--- config.mk ---
export PLATFORM = asap7
export DESIGN_NAME = sc_io_ports_flat
export DESIGN_NICKNAME = d
export VERILOG_FILES = /design/src/rtl/sc_io_pkg.sv /design/src/rtl/sc_io_ports_if.sv /design/src/rtl/sc_io_sync.sv /design/src/rtl/sc_io_ports.sv /design/src/flat_wrapper.sv
export SDC_FILE = /design/constraint.sdc
export NUM_CORES = 1
export LEC_CHECK = 0
export ABC_AREA = 1
export ABC_CLOCK_PERIOD_IN_PS = 335
export BUFFER_PORTS_ARGS = -buffer_cell BUFx2_ASAP7_75t_R
export CAP_MARGIN = 20
export CORE_MARGIN = 1
export CORE_UTILIZATION = 33
export CORNER = TC
export DETAILED_ROUTE_END_ITERATION = 8
export PLACE_DENSITY = 0.59
export SYNTH_ARGS = -nofsm -noshare
export SYNTH_HDL_FRONTEND = slang
export SYNTH_SLANG_ARGS = --single-unit
export TNS_END_PERCENT = 1
--- constraint.sdc ---
# times in ps, capacitances in fF
create_clock -name clock -period 335 [get_ports clock]
set_input_delay 0 -clock clock [delete_from_list [all_inputs] [get_ports clock]]
set_output_delay 0 -clock clock [all_outputs]
set_load 10 [all_outputs]
--- src/rtl/sc_io_pkg.sv ---
// Shared constants and address decode for the single-cycle computer I/O window.
// Latency: n/a (package). Backpressure: n/a.
// Register layout: OUT ports at 0x00, IN ports at 0x40, STATUS at 0x80, MASK at 0x84.
package sc_io_pkg;

    localparam logic [7:0] OUT_OFS    = 8'h00;
    localparam logic [7:0] IN_OFS     = 8'h40;
    localparam logic [7:0] STATUS_OFS = 8'h80;
    localparam logic [7:0] MASK_OFS   = 8'h84;
    localparam int         MAX_PORTS  = 16;

    typedef enum logic [2:0] {
        SEL_NONE,
        SEL_OUT,
        SEL_IN,
        SEL_STATUS,
        SEL_MASK
    } io_reg_e;

    function automatic logic [3:0] port_idx(input logic [7:0] ofs);
        return ofs[5:2];
    endfunction

    // Port indices past the configured count decode as SEL_NONE, so they read 0 and drop writes.
    function automatic io_reg_e decode_ofs(input logic [7:0] ofs, input int n_out, input int n_in);
        int idx;
        idx = int'(port_idx(ofs));
        decode_ofs = SEL_NONE;
        if (ofs[7:6] == OUT_OFS[7:6] && idx < n_out && idx < MAX_PORTS) begin
            decode_ofs = SEL_OUT;
        end else if (ofs[7:6] == IN_OFS[7:6] && idx < n_in && idx < MAX_PORTS) begin
            decode_ofs = SEL_IN;
        end else if (ofs[7:2] == STATUS_OFS[7:2]) begin
            decode_ofs = SEL_STATUS;
        end else if (ofs[7:2] == MASK_OFS[7:2]) begin
            decode_ofs = SEL_MASK;
        end
    endfunction

endpackage

--- src/rtl/sc_io_ports_if.sv ---
// CPU data bus and data-memory side of the I/O controller.
// Latency: all signals combinational. Backpressure: none, single-cycle bus.
interface sc_io_ports_if;
    logic [31:0] addr;
    logic [31:0] wdata;
    logic        wmem;
    logic [31:0] mem_rdata;
    logic [31:0] cpu_rdata;
    logic        dmem_we;
    logic        io_sel;

    modport master (
        output addr, wdata, wmem, mem_rdata,
        input  cpu_rdata, dmem_we, io_sel
    );

    modport slave (
        input  addr, wdata, wmem, mem_rdata,
        output cpu_rdata, dmem_we, io_sel
    );
endinterface

--- src/rtl/sc_io_sync.sv ---
// Two-flop input synchroniser plus previous-value stage for change detection (SC_IO_IRQ_EN).
// Latency: dout valid 2 edges after din; chg high during the cycle after dout changes.
// Backpressure: none.
module sc_io_sync #(
    parameter int W = 32
) (
    input  logic         clock,
    input  logic         resetn,
    input  logic [W-1:0] din,
`ifdef SC_IO_IRQ_EN
    output logic         chg,
`endif
    output logic [W-1:0] dout
);

    logic [W-1:0] s1_q, s1_d;
    logic [W-1:0] s2_q, s2_d;

    always_comb begin
        s1_d = din;
        s2_d = s1_q;
    end

    always_ff @(posedge clock or negedge resetn) begin
        if (!resetn) begin
            s1_q <= '0;
            s2_q <= '0;
        end else begin
            s1_q <= s1_d;
            s2_q <= s2_d;
        end
    end

    assign dout = s2_q;

`ifdef SC_IO_IRQ_EN
    logic [W-1:0] s3_q, s3_d;

    always_comb begin
        s3_d = s2_q;
    end

    always_ff @(posedge clock or negedge resetn) begin
        if (!resetn) begin
            s3_q <= '0;
        end else begin
            s3_q <= s3_d;
        end
    end

    assign chg = (s2_q != s3_q);
`endif

endmodule

--- src/rtl/sc_io_ports.sv ---
// Memory-mapped I/O window: registered outputs, synchronised inputs, change flags + irq (SC_IO_IRQ_EN).
// Latency: reads combinational, writes land 1 edge after the store. Backpressure: none.
// Stores that hit the window are steered away from data memory.
module sc_io_ports
    import sc_io_pkg::*;
#(
    parameter int          NUM_OUT   = 2,
    parameter int          NUM_IN    = 2,
    parameter int          DATA_W    = 32,
    parameter logic [31:0] BASE_ADDR = 32'hFFFF_FF00
) (
    input  logic                     clock,
    input  logic                     resetn,
    sc_io_ports_if.slave             bus,
    input  logic [NUM_IN*DATA_W-1:0] in_port,
    output logic [NUM_OUT*DATA_W-1:0] out_port,
    output logic                     irq
);

    io_reg_e     sel;
    logic [3:0]  idx;
    logic        io_wr;
    logic [31:0] io_rdata;
    logic        unused_bits;

    assign bus.io_sel  = (bus.addr[31:8] == BASE_ADDR[31:8]);
    assign bus.dmem_we = bus.wmem & ~bus.io_sel;
    assign io_wr       = bus.wmem & bus.io_sel;
    assign sel         = decode_ofs(bus.addr[7:0], NUM_OUT, NUM_IN);
    assign idx         = port_idx(bus.addr[7:0]);
    assign unused_bits = ^{bus.addr[1:0], bus.wdata};

    // Input synchronisers
    logic [DATA_W-1:0] in_sync [NUM_IN];
`ifdef SC_IO_IRQ_EN
    logic [NUM_IN-1:0] in_chg;
`endif

    for (genvar k = 0; k < NUM_IN; k++) begin : g_in
        sc_io_sync #(.W(DATA_W)) u_sync (
            .clock  (clock),
            .resetn (resetn),
            .din    (in_port[k*DATA_W +: DATA_W]),
`ifdef SC_IO_IRQ_EN
            .chg    (in_chg[k]),
`endif
            .dout   (in_sync[k])
        );
    end

    // Output registers
    logic [DATA_W-1:0] out_q [NUM_OUT];
    logic [DATA_W-1:0] out_d [NUM_OUT];

    always_comb begin
        for (int k = 0; k < NUM_OUT; k++) begin
            out_d[k] = out_q[k];
            if (io_wr && sel == SEL_OUT && idx == 4'(k)) begin
                out_d[k] = bus.wdata[DATA_W-1:0];
            end
        end
    end

    always_ff @(posedge clock or negedge resetn) begin
        if (!resetn) begin
            for (int k = 0; k < NUM_OUT; k++) begin
                out_q[k] <= '0;
            end
        end else begin
            out_q <= out_d;
        end
    end

    for (genvar k = 0; k < NUM_OUT; k++) begin : g_out
        assign out_port[k*DATA_W +: DATA_W] = out_q[k];
    end

`ifdef SC_IO_IRQ_EN
    logic [NUM_IN-1:0] flag_q, flag_d;
    logic [NUM_IN-1:0] mask_q, mask_d;

    // OR-ing the change pulses in after the W1C clear makes a same-cycle set win.
    always_comb begin
        flag_d = flag_q;
        mask_d = mask_q;
        if (io_wr && sel == SEL_STATUS) begin
            flag_d = flag_q & ~bus.wdata[NUM_IN-1:0];
        end
        if (io_wr && sel == SEL_MASK) begin
            mask_d = bus.wdata[NUM_IN-1:0];
        end
        flag_d = flag_d | in_chg;
    end

    always_ff @(posedge clock or negedge resetn) begin
        if (!resetn) begin
            flag_q <= '0;
            mask_q <= '0;
        end else begin
            flag_q <= flag_d;
            mask_q <= mask_d;
        end
    end

    assign irq = |(flag_q & mask_q);
`else
    assign irq = 1'b0;
`endif

    // Read mux
    always_comb begin
        io_rdata = '0;
        case (sel)
            SEL_OUT: begin
                for (int k = 0; k < NUM_OUT; k++) begin
                    if (idx == 4'(k)) io_rdata = 32'(out_q[k]);
                end
            end
            SEL_IN: begin
                for (int k = 0; k < NUM_IN; k++) begin
                    if (idx == 4'(k)) io_rdata = 32'(in_sync[k]);
                end
            end
`ifdef SC_IO_IRQ_EN
            SEL_STATUS: io_rdata = 32'(flag_q);
            SEL_MASK:   io_rdata = 32'(mask_q);
`endif
            default: io_rdata = '0;
        endcase
    end

    assign bus.cpu_rdata = bus.io_sel ? io_rdata : bus.mem_rdata;

endmodule
--- src/flat_wrapper.sv ---
// flat-port wrapper written by rule: the top's interface ports become plain ports
module sc_io_ports_flat import sc_io_pkg::*;
#(
    parameter int          NUM_OUT   = 2,
    parameter int          NUM_IN    = 2,
    parameter int          DATA_W    = 32,
    parameter logic [31:0] BASE_ADDR = 32'hFFFF_FF00
)
  (clock, resetn, in_port, out_port, irq, bus_addr, bus_wdata, bus_wmem, bus_mem_rdata, bus_cpu_rdata, bus_dmem_we, bus_io_sel);
  sc_io_ports_if bus_i ();
  input  logic clock;
  input  logic resetn;
  input  logic [NUM_IN*DATA_W-1:0] in_port;
  output logic [NUM_OUT*DATA_W-1:0] out_port;
  output logic irq;
  input wire logic [$bits(bus_i.addr)-1:0] bus_addr;
  input wire logic [$bits(bus_i.wdata)-1:0] bus_wdata;
  input wire logic [$bits(bus_i.wmem)-1:0] bus_wmem;
  input wire logic [$bits(bus_i.mem_rdata)-1:0] bus_mem_rdata;
  output wire logic [$bits(bus_i.cpu_rdata)-1:0] bus_cpu_rdata;
  output wire logic [$bits(bus_i.dmem_we)-1:0] bus_dmem_we;
  output wire logic [$bits(bus_i.io_sel)-1:0] bus_io_sel;
  assign bus_i.addr = bus_addr;
  assign bus_i.wdata = bus_wdata;
  assign bus_i.wmem = bus_wmem;
  assign bus_i.mem_rdata = bus_mem_rdata;
  assign bus_cpu_rdata = bus_i.cpu_rdata;
  assign bus_dmem_we = bus_i.dmem_we;
  assign bus_io_sel = bus_i.io_sel;
  sc_io_ports #(.NUM_OUT(NUM_OUT), .NUM_IN(NUM_IN), .DATA_W(DATA_W), .BASE_ADDR(BASE_ADDR)) u_core (.clock(clock), .resetn(resetn), .bus(bus_i), .in_port(in_port), .out_port(out_port), .irq(irq));
endmodule
==> qor.csv <==
metric,value,unit
status,"complete, no violations",
total_power,1.28,mW
antenna_left,0,
max_freq,3.66,GHz
ir_drop,0.00401,V
final_cell_mix,"BUFx2 (841), DFFASRHQNx1 (192), TIEHIx1 (192)",
start_util,33.5,%
syn_area,128,µm²
fin_tns_setup,0,ps
die_width,21.7,µm
hpwl,2.29,mm
hold_class,in2async,
yosys.area_share.simple,5.81,%
skew,5.93,ps
slew_violations,0,
synthAdderAreaFrac,0,%
register_area,72.8,µm²
clockRootBuffer,BUFx4,
cpPeakStageDelay,52,ps
port_buffers,258,
hold_viol,0,
wl_per_cell,1.96,µm
cp.arrival,274,ps
cts_tree,built,
syn_avg_cell_area,0.166,µm²
cts.sinks,192,
critPathCaptureType,output pin,
required,335,ps
crit_slowest_cell,BUFx3,
grt_pass1_vias,9478,
fin_util,53.8,%
area_growth,60.6,%
nNetsFinal,1952,
drive_gt1_share,57.4,%
grt-ovfl-total,0,
die-area,469,µm²
path_clk_slew,19,ps
clk_path_buf_depth,2,
cts_hold_buf,276,
power.density,6260,nW/µm²
htreeDepth,4,
die_h,21.7,µm
synthCells,768,
final_common_cell,BUFx2,
place_area,156,µm²
maxCapViolCount,0,
ys_seq_area_share,57.1,%
cts_buffers,17,
drtIter0Drc,210,
clk_latency,89,ps
relSlewSlack,28.1,%
synth_cell_types,23,
routed_wl,3.81,mm
fillers,1739,
rows,72,
fin_area,205,µm²
cp_cell_sequence,BUFx2 -> INVx1 -> NOR2x1 -> NAND2x1 -> INVx2 -> BUFx3 -> AOI22x1 -> NOR2x1 -> OA21x2 -> BUFx2,
ys_seq_elements,192,
cts_setup_buffers,0,
drc,0,
p_leak,156,nW
yosys_warnings,1,
multi_input_area,41.5,µm²
critPathLaunchType,primary input,
vias_per_cell,5.90,
setup_viol,0,
synth_comb_area_leader,compound AO/OA/AOI/OAI gates,
drt-pass1-iter-count,4,
grt_max_degree,77,
rsz0062_at_grt,false,
regToRegStartpoint,u_core.out_port[32]$_DFFE_PN0P_,
ioPinCount,262,
tightest_slew,230,ps
timing.final.crit_share,81.7,%
core-area,381,µm²
synth_xor_xnor_area_share,0,%
critPathMaxFanout,16,
grt_usage,8.68,%
place_congestion,0.571,
grt_pass1_wl,5.10,mm
critPathKind,in2out,
synth_compound_gate_area_share,26.7,%
critPathLaunch,bus_addr[2],
vias,11500,
diodes,0,
fin_crit,274,ps
synth_stat cells, drive strengths merged:
| master | count | area [µm²] |
|---|---|---|
| AND2 | 1 | 0.0875 |
| AND4 | 1 | 0.117 |
| AO21 | 32 | 2.80 |
| AOI22 | 32 | 4.67 |
| BUF | 50 | 5.04 |
| DFFASRHQN | 192 | 72.8 |
| INV | 167 | 8.19 |
| NAND2 | 18 | 1.92 |
| NAND3 | 3 | 0.875 |
| NOR2 | 43 | 3.94 |
| NOR3 | 1 | 0.292 |
| OA21 | 32 | 3.27 |
| OA22 | 32 | 4.67 |
| OAI21 | 160 | 18.7 |
| OR3 | 2 | 0.175 |
| TIEHI | 1 | 0.0437 |
| TIELO | 1 | 0.0437 |
flip-flops by register name, summed over array words and instances (netlist names):
register,count
u_core.g_in.u_sync.dout,64
u_core.g_in.u_sync.s1_q,64
u_core.out_port,64
path summary, 6_finish.rpt:
check	endpoint	slack [ps]	cells after the start
min reg2reg	u_core.g_in[1].u_sync.dout[7]$_DFF_PN0_	41	1
max	bus_cpu_rdata[3]	61	10
min	u_core.g_in[0].u_sync.dout[8]$_DFF_PN0_	10	6
max in group asynchronous	u_core.out_port[27]$_DFFE_PN0P_	225	6
min in group clock	u_core.g_in[0].u_sync.s1_q[13]$_DFF_PN0_	13	7
max reg2reg	u_core.out_port[32]$_DFFE_PN0P_	184	4
stage by stage:
stage / setup slack (ps) / hold WS, ps / cells
2_1_floorplan: 133 / -21.2 / 959
3_3_place_gp: 66.9 / 5.43 / 1330
3_5_place_dp: 65.3 / 5.48 / 1330
4_1_cts: 60.1 / -69.2 / 1637
5_1_grt: 48.9 / 5.41 / 1945
6_report: 61.4 / 10.0 / 1945
area by class of cell:
class	instances	share of cell area, %
Sequential cell	192	35.5
Tie cell	193	4.12
Tap cell	144	2.05
Clock buffer	18	1.68
Inverter	167	4.01
Clock inverter	13	1.22
Timing Repair Buffer	861	31.2
Multi-Input combinational cell	357	20.2
metal layers:
| layer | wire length, µm | global-route usage (%) | share of wire (%) |
|---|---|---|---|
| M7 | 0 | 0 | 0 |
| M6 | 0 | 0 | 0 |
| M5 | 247 | 4.25 | 6.5 |
| M4 | 272 | 2.17 | 7.1 |
| M3 | 1890 | 17.2 | 50 |
| M2 | 1400 | 19.1 | 37 |
worst max-delay path: cells and delay by family:
| kind | cells | cell delay (ps) |
|---|---|---|
| buf+inv | 5 | 157 |
| compound gates | 2 | 57 |
| simple gates | 3 | 47 |
kinds of logic (layout without fill, tap and decap cells):
group                  after synthesis  in the layout
buffers and inverters              217           1059
DFF                                192            192
other                                2            193
and+or+nand+nor                     69             69
AOI/OAI and AO/OA                  288            288
report_power, final:
group | switching [mW] | internal [mW]
clock | 0.283 | 0.239
sequential | 0.00667 | 0.498
combinational | 0.123 | 0.132
Note: power is estimated with default switching activity, not from simulation.
